## src/rtl/local_ni_pkg.sv

```systemverilog
// local_ni_pkg: shared NoC constants and state encodings for the local
// network interface.
//   DEF_TAM_FLIT  default flit width in bits
//   METADEFLIT    bits per address coordinate (X or Y)
//   LOCAL_PORT    router port index of the local port
//   inj_state_e   injector FSM states
//   rx_state_e    receiver FSM states
package local_ni_pkg;

    localparam int DEF_TAM_FLIT = 16;
    localparam int METADEFLIT   = DEF_TAM_FLIT / 2;
    localparam int LOCAL_PORT   = 4;

    typedef enum logic [1:0] {
        I_IDLE    = 2'd0,
        I_SIZE    = 2'd1,
        I_PAYLOAD = 2'd2
    } inj_state_e;

    typedef enum logic [1:0] {
        R_HDR     = 2'd0,
        R_SIZE    = 2'd1,
        R_PAYLOAD = 2'd2
    } rx_state_e;

endpackage

```

## src/rtl/ni_rx_fifo.sv

```systemverilog
// ni_rx_fifo: first-word-fall-through receive buffer.
//   i_clk, i_rst   clock, asynchronous active-high reset
//   i_push/i_wdata write one entry (ignored when full unless popping too)
//   i_pop          remove the head entry (ignored when empty)
//   o_rdata        head entry, valid whenever !o_empty
//   o_full/o_empty occupancy flags
module ni_rx_fifo #(
    parameter int W     = 17,
    parameter int DEPTH = 4
) (
    input  logic         i_clk,
    input  logic         i_rst,
    input  logic         i_push,
    input  logic [W-1:0] i_wdata,
    input  logic         i_pop,
    output logic [W-1:0] o_rdata,
    output logic         o_full,
    output logic         o_empty
);

    localparam int AW = (DEPTH > 1) ? $clog2(DEPTH) : 1;

    logic [W-1:0] mem [DEPTH];

    // One extra pointer bit distinguishes full from empty.
    logic [AW:0] wr_ptr_q, wr_ptr_d;
    logic [AW:0] rd_ptr_q, rd_ptr_d;
    logic        push_ok, pop_ok;

    assign o_empty = (wr_ptr_q == rd_ptr_q);
    assign o_full  = (wr_ptr_q[AW] != rd_ptr_q[AW]) &&
                     (wr_ptr_q[AW-1:0] == rd_ptr_q[AW-1:0]);

    assign pop_ok  = i_pop && !o_empty;
    // A pop in the same cycle frees the slot the push lands in.
    assign push_ok = i_push && (!o_full || pop_ok);

    assign o_rdata = mem[rd_ptr_q[AW-1:0]];

    always_comb begin
        wr_ptr_d = wr_ptr_q;
        rd_ptr_d = rd_ptr_q;
        if (push_ok) wr_ptr_d = wr_ptr_q + {{AW{1'b0}}, 1'b1};
        if (pop_ok)  rd_ptr_d = rd_ptr_q + {{AW{1'b0}}, 1'b1};
    end

    always_ff @(posedge i_clk or posedge i_rst) begin
        if (i_rst) begin
            wr_ptr_q <= '0;
            rd_ptr_q <= '0;
        end else begin
            wr_ptr_q <= wr_ptr_d;
            rd_ptr_q <= rd_ptr_d;
        end
    end

    // Storage needs no reset; the pointers define what is valid.
    always_ff @(posedge i_clk) begin
        if (push_ok) mem[wr_ptr_q[AW-1:0]] <= i_wdata;
    end

endmodule

```

## src/rtl/local_ni.sv

```systemverilog
// local_ni: network interface for one router's local port.
// Injector: host descriptor + payload words -> target, size, payload flits
// on the router local input, credit-controlled.
// Receiver: router local output -> strips target/size, flags misroutes,
// buffers payload words with last marking for the host.
//   i_clk, i_rst                       clock, async active-high reset
//   i_pkt_valid/o_pkt_ready,
//   i_pkt_target, i_pkt_len            descriptor handshake
//   i_pl_valid/o_pl_ready, i_pl_data   payload handshake
//   o_rx, o_data, i_credit             flits toward the router
//   i_tx, i_data, o_credit             flits from the router
//   o_rcv_valid/i_rcv_ready,
//   o_rcv_data, o_rcv_last             received payload to the host
//   o_misroute                         sticky wrong-destination flag
module local_ni
    import local_ni_pkg::*;
#(
    parameter int                 TAM_FLIT = DEF_TAM_FLIT,
    parameter logic [TAM_FLIT-1:0] ADDRESS = '0,
    parameter int                 RX_DEPTH = 4
) (
    input  logic                i_clk,
    input  logic                i_rst,
    input  logic                i_pkt_valid,
    output logic                o_pkt_ready,
    input  logic [TAM_FLIT-1:0] i_pkt_target,
    input  logic [TAM_FLIT-1:0] i_pkt_len,
    input  logic                i_pl_valid,
    output logic                o_pl_ready,
    input  logic [TAM_FLIT-1:0] i_pl_data,
    output logic                o_rx,
    output logic [TAM_FLIT-1:0] o_data,
    input  logic                i_credit,
    input  logic                i_tx,
    input  logic [TAM_FLIT-1:0] i_data,
    output logic                o_credit,
    output logic                o_rcv_valid,
    input  logic                i_rcv_ready,
    output logic [TAM_FLIT-1:0] o_rcv_data,
    output logic                o_rcv_last,
    output logic                o_misroute
);

    localparam logic [TAM_FLIT-1:0] ONE = {{(TAM_FLIT-1){1'b0}}, 1'b1};

    // ------------------------------------------------------------------
    // Injector
    // ------------------------------------------------------------------
    inj_state_e          inj_state_q, inj_state_d;
    logic                rx_q, rx_d;
    logic [TAM_FLIT-1:0] data_q, data_d;
    logic [TAM_FLIT-1:0] len_q, len_d;
    logic [TAM_FLIT-1:0] cnt_q, cnt_d;
    logic                adv;

    // The output register may be reloaded when empty or being consumed.
    assign adv = !rx_q || i_credit;

    always_comb begin
        inj_state_d = inj_state_q;
        rx_d        = rx_q;
        data_d      = data_q;
        len_d       = len_q;
        cnt_d       = cnt_q;
        o_pkt_ready = 1'b0;
        o_pl_ready  = 1'b0;

        unique case (inj_state_q)
            I_IDLE: begin
                o_pkt_ready = adv && !i_rst;
                if (adv) begin
                    if (i_pkt_valid) begin
                        data_d      = i_pkt_target;
                        rx_d        = 1'b1;
                        len_d       = i_pkt_len;
                        inj_state_d = I_SIZE;
                    end else begin
                        rx_d = 1'b0;
                    end
                end
            end
            I_SIZE: begin
                if (adv) begin
                    data_d = len_q;
                    rx_d   = 1'b1;
                    cnt_d  = '0;
                    inj_state_d = (len_q == '0) ? I_IDLE : I_PAYLOAD;
                end
            end
            I_PAYLOAD: begin
                o_pl_ready = adv && !i_rst;
                if (adv) begin
                    if (i_pl_valid) begin
                        data_d = i_pl_data;
                        rx_d   = 1'b1;
                        cnt_d  = cnt_q + ONE;
                        // len_q is nonzero in this state, so len_q-1 is safe.
                        if (cnt_q == len_q - ONE) inj_state_d = I_IDLE;
                    end else begin
                        rx_d = 1'b0;
                    end
                end
            end
            default: begin
                inj_state_d = I_IDLE;
                rx_d        = 1'b0;
            end
        endcase
    end

    always_ff @(posedge i_clk or posedge i_rst) begin
        if (i_rst) begin
            inj_state_q <= I_IDLE;
            rx_q        <= 1'b0;
            data_q      <= '0;
            len_q       <= '0;
            cnt_q       <= '0;
        end else begin
            inj_state_q <= inj_state_d;
            rx_q        <= rx_d;
            data_q      <= data_d;
            len_q       <= len_d;
            cnt_q       <= cnt_d;
        end
    end

    assign o_rx   = rx_q;
    assign o_data = data_q;

    // ------------------------------------------------------------------
    // Receiver
    // ------------------------------------------------------------------
    rx_state_e           rx_state_q, rx_state_d;
    logic [TAM_FLIT-1:0] size_q, size_d;
    logic [TAM_FLIT-1:0] rcnt_q, rcnt_d;
    logic                misroute_q, misroute_d;
    logic                flit_in;
    logic                rx_last;
    logic                fifo_push;
    logic                fifo_pop;
    logic                fifo_full;
    logic                fifo_empty;
    logic [TAM_FLIT:0]   fifo_rdata;

    // Credit is withheld on a full FIFO even when the host pops in the
    // same cycle; this keeps credit a pure function of registered state.
    assign o_credit = !fifo_full && !i_rst;
    assign flit_in  = i_tx && o_credit;
    assign rx_last  = (size_q != '0) && (rcnt_q == size_q - ONE);

    always_comb begin
        rx_state_d = rx_state_q;
        size_d     = size_q;
        rcnt_d     = rcnt_q;
        misroute_d = misroute_q;
        fifo_push  = 1'b0;

        if (flit_in) begin
            unique case (rx_state_q)
                R_HDR: begin
                    if (i_data != ADDRESS) misroute_d = 1'b1;
                    rx_state_d = R_SIZE;
                end
                R_SIZE: begin
                    size_d     = i_data;
                    rcnt_d     = '0;
                    rx_state_d = (i_data == '0) ? R_HDR : R_PAYLOAD;
                end
                R_PAYLOAD: begin
                    fifo_push = 1'b1;
                    rcnt_d    = rcnt_q + ONE;
                    if (rx_last) rx_state_d = R_HDR;
                end
                default: rx_state_d = R_HDR;
            endcase
        end
    end

    always_ff @(posedge i_clk or posedge i_rst) begin
        if (i_rst) begin
            rx_state_q <= R_HDR;
            size_q     <= '0;
            rcnt_q     <= '0;
            misroute_q <= 1'b0;
        end else begin
            rx_state_q <= rx_state_d;
            size_q     <= size_d;
            rcnt_q     <= rcnt_d;
            misroute_q <= misroute_d;
        end
    end

    assign o_misroute = misroute_q;

    assign o_rcv_valid = !fifo_empty && !i_rst;
    assign fifo_pop    = o_rcv_valid && i_rcv_ready;

    ni_rx_fifo #(
        .W     (TAM_FLIT + 1),
        .DEPTH (RX_DEPTH)
    ) u_rx_fifo (
        .i_clk   (i_clk),
        .i_rst   (i_rst),
        .i_push  (fifo_push),
        .i_wdata ({rx_last, i_data}),
        .i_pop   (fifo_pop),
        .o_rdata (fifo_rdata),
        .o_full  (fifo_full),
        .o_empty (fifo_empty)
    );

    assign o_rcv_last = fifo_rdata[TAM_FLIT];
    assign o_rcv_data = fifo_rdata[TAM_FLIT-1:0];

endmodule

```

## config.mk

```make
export PLATFORM = asap7
export DESIGN_NAME = local_ni
export DESIGN_NICKNAME = d
export VERILOG_FILES = /design/src/rtl/local_ni_pkg.sv /design/src/rtl/ni_rx_fifo.sv /design/src/rtl/local_ni.sv
export SDC_FILE = /design/constraint.sdc
export NUM_CORES = 1
export LEC_CHECK = 0
export BUFFER_PORTS_ARGS = -buffer_cell BUFx2_ASAP7_75t_R
export CAP_MARGIN = 20
export CORE_MARGIN = 1
export CORE_UTILIZATION = 60
export CORNER = BC
export CTS_BUF_LIST = BUFx16f_ASAP7_75t_R
export DETAILED_ROUTE_END_ITERATION = 8
export PLACE_DENSITY = 0.83
export REMOVE_ABC_BUFFERS = 1
export SYNTH_ARGS = -nofsm -noshare
export SYNTH_HDL_FRONTEND = slang
export SYNTH_SLANG_ARGS = --single-unit
```

## constraint.sdc

```tcl
# times in ps, capacitances in fF
create_clock -name i_clk -period 290 [get_ports i_clk]
set_input_delay 14.5 -clock i_clk [delete_from_list [all_inputs] [get_ports i_clk]]
set_output_delay 14.5 -clock i_clk [all_outputs]
set_load 2 [all_outputs]
```

# Yosys cells after proc, flatten, opt, wreduce, memory -nomap -nowiden
# Memories as Yosys holds them, arrays and structs flattened.
# Index checks and enable logic that the tools add are counted.
[word_totals] ramBits=68 out_inout_bits=39 ff_bits=92 elab_cells=101 mem_count=1
[mem_list] name="u_rx_fifo.mem" depth=4 width=17 read_ports=1 rd_ports_with_merged_regs=0 write_ports=1 line="ni_rx_fifo.sv:23" text="logic [W-1:0] mem [DEPTH];"
[classes] addsub=6 eq_ne=16 muxes=34 reduce_logical=33
[ops] cell="$mux W16" count=8
[ops] cell="$pmux W16 S2" count=2
[ops] cell="$pmux W16 S3" count=1
[ops] cell="$add A16 B1 Y16 const B" count=2
[ops] cell="$eq A16 B16 Y1" count=2
[ops] cell="$logic_not A16 Y1" count=2
[ops] cell="$reduce_bool A16 Y1" count=2
[ops] cell="$sub A16 B1 Y16 const B" count=2
[ops] cell="$mux W2" count=9
[ops] cell="$ne A2 B2 Y1 const B" count=7
[ops] cell="$pmux W2 S3" count=2
[ops] cell="$reduce_and A6 Y1" count=2
[ops] cell="$mux W1" count=11
[ops] cell="$logic_and A1 B1 Y1" count=9
[ops] cell="$reduce_and A3 Y1" count=3
[ops] cell="$add A3 B1 Y3 const B" count=2
[ops] cell="$reduce_and A2 Y1" count=3
[ops] cell="$eq A2 B1 Y1 const B" count=2
[ops] cell="$eq A2 B2 Y1 const B" count=2
[ops] cell="$logic_not A1 Y1" count=4
[ops] cell="$logic_not A2 Y1" count=2
[ops] cell="$reduce_and A4 Y1" count=1
[ops] cell="$reduce_bool A2 Y1" count=2
[ops] cell="$eq A3 B3 Y1" count=1
[ops] cell="5 further kinds" count=6

# Depth between registers and ports, before layout
[depth] word_depth=9 ltp_mapped=10 ltp_nobuf=7

# Hierarchy
# From an unflattened synthesis, not the netlist that was laid out.
[hier_totals] hier_cells=997 hier_area_um2=133.990
[by_module_without_submodules] mod="local_ni" cells_each=594 seq_area_each_um2=32.601 n_inst=1 area_per_inst_um2=82.290
[by_module_without_submodules] mod="ni_rx_fifo" cells_each=403 seq_area_each_um2=22.103 n_inst=1 area_per_inst_um2=51.701

# Least setup slack after synthesis
# Ideal clock, no wire load.
[synth_timing] path_kind="register to register" start="register size_q[0]" end="memory u_rx_fifo.mem[0][16]" stages_incl_launch_ff=7 t_arrival_ps=226.1 setup_time_ps=15.1 slack_ps=48.8 period_less_slack_ps=241.2 cell_sequence="DFFASRHQNx1 > AND5x2 > AND5x2 > AND5x1 > OR3x2 > AND5x2 > OA21x2"
[synth_via] elab_chain_len=3
[synth_rtl] item="start: declaration" line="local_ni.sv:134" text="logic [TAM_FLIT-1:0] size_q, size_d;"
[synth_rtl] item="start signal: assignment" line="local_ni.sv:187" text="size_q <= size_d;"
[synth_rtl] item="$sub A16 B1 Y16" line="local_ni.sv:149" text="assign rx_last = (size_q != '0) && (rcnt_q == size_q - ONE);"
[synth_rtl] item="$eq A16 B16 Y1" line="local_ni.sv:149"
[synth_rtl] item="$logic_and A1 B1 Y1 *" line="local_ni.sv:149"
[synth_rtl] item="end: declaration" line="ni_rx_fifo.sv:23"
# Mark *: on every way between the ends. The rest lies on a longest branch, timed or not.

# Worst setup path in the final report
[layout_timing] start="register u_rx_fifo.rd_ptr_q[1]" end="output port o_rcv_data[0]"
[layout_via] elab_chain_len=1
[layout_rtl] item="start: declaration" line="ni_rx_fifo.sv:27" text="logic [AW:0] rd_ptr_q, rd_ptr_d;"
[layout_rtl] item="start signal: assignment" line="ni_rx_fifo.sv:53" text="rd_ptr_q <= rd_ptr_d;"
[layout_rtl] item="$mem_v2 Z4 W17"
[layout_rtl] item="end: declaration" line="local_ni.sv:39" text="output logic [TAM_FLIT-1:0] o_rcv_data,"
# No other way between the ends.

==> key figures <==
Outcome
  – Status: finished, final reports clean

STA
  – Maximum clock rate: about 3.5 GHz
  – RSZ-0062 raised after global routing: no
  – Slew @ Worst Pin: between 150 and 200 ps
  – Hold Vio Cnt, Final: 0
  – Final Max Slew Viols: 0
  – Worst slew margin: 0.399
  – Final worst-path cycle share: 0.979
  – Clock skew: a little under 8 ps
  – Final setup fails: 0
  – Min Clock Period, post-route: about 280 ps

Route
  – Post-Route WL: 2820 microns
  – Drt wl/cell: between 2 and 2.5 microns
  – Number of routed nets with antenna violations: 0
  – DRC: 0
  – Vias per cell: about 7.3
  – Total iterations of the first detailed-routing run: 4
  – DRT iter0 DRCs: roughly 290
  – DR vias: 10200

Die
  – Die height: 17.0 microns
  – Core area: 222 sq um
  – Std cell rows: 55
  – Io pins: 110
  – Die width: roughly 17 microns
  – Initial Util: 0.607
  – Die Area: slightly below 300 sq um

Placement
  – HPWL Detailed: between 1500 and 2000 microns
  – IO Port Bufs: 109
  – Placed insts: between 1000 and 1500
  – RD Place Congestion: about 0.55

Power and ir drop
  – Pwr Density: 34800 nW/um^2
  – Worst IR Drop VDD: 12.4 mV
  – P_leak: 92.1 nW

Clock tree
  – Post-CTS Setup Bufs: 0
  – Inserted Clock Buffers: 17
  – Post-cts resize count: 0
  – CTS Sinks: 160
  – Number of H-tree levels: 4
  – Worst skew pair latency: 50 ps
  – CTS tree: built
  – Clock transition at the registers of the reported paths: 13 ps
  – Root Buffer: BUFx16f
  – CTS max path bufs: 2

Yosys
  – Number of synthesized register bits: between 150 and 200
  – Top_reg_cell synth: DFFASRHQNx1
  – Area leader, netlist: DFFASRHQNx1
  – Cells after synthesis: 1005
  – Syn_area_per_cell: approximately 0.13 sq um
  – Most instantiated library cell after synthesis: NAND2x1
  – Share of the synthesized area in the top cell type: 0.259
  – Area contributors post-synth: DFFASRHQNx1 (26%), DFFHQNx1 (15%), OA21x2 (9.8%)
  – Post-synth top cells: NAND2x1 (148), OA21x2 (129), INVx1 (109)
  – Post-synth ARST share: 0.575
  – Synth Cell Area: around 130 sq um
  – Yosys warns: 1
  – Post-synthesis sequential area ratio: 0.406
  – Distinct cell type count after synthesis: just over 40

Finish
  – Share of cells above drive strength 1: 0.418
  – Nets: around 1300
  – Finished Layout Cells: 1386
  – Area grow syn2layout: 20.6%
  – Post-layout util: 0.732
  – # diodes: 0

Hold path
  – HP Class: in -> reg

Global routing
  – Pin count of the biggest net entering global routing: 71
  – Vias in the first global route: 9328
  – Gr ovfl total: 0
  – First-pass GRT wire length: about 4500 microns
  – GRT Overall Usage: 0.121

Setup path
  – CP cell instances: BUFx3, NAND2x1, OA211x2, AO21x1, BUFx2
  – CP max stage cell: DFFASRHQNx1
  – Reg-to-reg critical path startpoint: inj_state_q[0]
  – Critical path capture point type: output pin
  – Cell count of the worst reg-to-reg path: 5
  – R2r setup slk: about 36 ps
  – Worst Setup EP: o_rcv_data[0]
  – Crit path kind: reg -> out
  – Worst EP required: 276 ps
  – Buffers & Inverters on Critical Path: 2
  – Critical path startpoint category: flop
  – Worst path max stage delay: approximately 47 ps
  – R2r endpoint: o_data[14]
  – Critical path startpoint: u_rx_fifo.rd_ptr_q[1]
  – CP delay by family, top: buffers and inverters
  – Crit path arrival time: 269 ps
  – Largest fanout on the critical path: 70
  – WP depth: 5

Job
  – Max_cap viols: 0
## worst min path at each step
stage	startpoint	to	slack (ps)	cells past startpoint
2_1_floorplan	i_data[10]	size_q[10]	19	1
3_3_place_gp	i_pkt_len[6]	len_q[6]	31	2
3_5_place_dp	i_pkt_len[6]	len_q[6]	31	2
4_1_cts	i_pkt_len[7]	len_q[7]	0.05	4
5_1_grt	i_pkt_len[2]	len_q[2]	2	4
6_report	i_pkt_len[7]	len_q[7]	3	4
## metrics by stage
step                setup TNS, ps  instance area (sq um)  setup WS (ps)  power [mW]  hold WS (ps)
CTS                             0                    162           24.6        5.64        0.0545
detailed placement              0                    147           36.9        4.51          31.1
global route                    0                    163           7.63        5.81          2.49
floorplan                  -19679                    134           -205        4.13          19.4
finish                          0                    163           6.22        5.66          3.03
global placement                0                    147           40.4        4.48          31.0
## layer usage
layer	wire (microns)	GRT usage	up-vias	part of all wire
M6	0	0	0	0
M4	307	0.0265	119	0.11
M3	1400	0.245	728	0.50
M2	1020	0.292	5503	0.36
M7	0	0	-	0
M1	-	-	3807	-
M5	95	0.0303	0	0.034
## power breakdown
group | switching, mW | internal (mW) | total (mW)
Sequential | 0.456 | 1.46 | 1.92
Combinational | 1.15 | 1.50 | 2.64
Clock | 0.496 | 0.605 | 1.10
Total | 2.10 | 3.56 | 5.66
## cell usage in the layout (no fill, tap or decap), types with 27 or more instances in the layout
cell and count:
AO21x1 54, BUFx2 189, DFFHQNx1 68, OAI21x1 35, OA211x2 55, TIEHIx1 92
DFFASRHQNx1 92, NOR2x1 29, OR3x1 27, INVx1 108, XOR2x2 27, OA21x2 129
NAND2x1 148
## what timing repair did
item	CTS	global route
setup endpoints to repair	0	0
endpoints found under the hold margin	99	12
hold buffers	76	4
## logic make-up after synthesis
kind of cell              count (synthesis)  share of synthesized area
xor gates and xnor gates                 51                     0.0608
DFF                                     160                      0.406
other                                     1                   0.000324
AOI/OAI and AO/OA                       291                      0.231
buffers and inverters                   174                     0.0742
and+or+nand+nor                         328                      0.228
## worst register-to-register path: stages, from the launching register on
cell and delay, ps:
DFFASRHQNx1 46, BUFx3 47, AO21x1 51, AOI21x1 31, BUFx3 41, OA21x2 23
## flip-flops by register name, indices dropped and copies added (netlist names)
signal	flops
inj_state_q	2
o_rx	1
o_data	16
cnt_q	16
u_rx_fifo.rd_ptr_q	3
rx_state_q	2
o_misroute	1
u_rx_fifo.mem	68
rcnt_q	16
size_q	16
len_q	16
u_rx_fifo.wr_ptr_q	3
## cell type report
cell class | instances | area (sq um)
multi-input cells | 670 | 70.1
flip-flops and latches | 160 | 54.7
inverters | 110 | 4.84
tie cells | 92 | 4.02
repair buffers | 212 | 16.0
well taps | 110 | 3.21
clock buffers | 17 | 5.45
fillers | 982 | 59.6
clock inverters | 15 | 4.27
No activity file was read; power rests on OpenSTA's default activity.
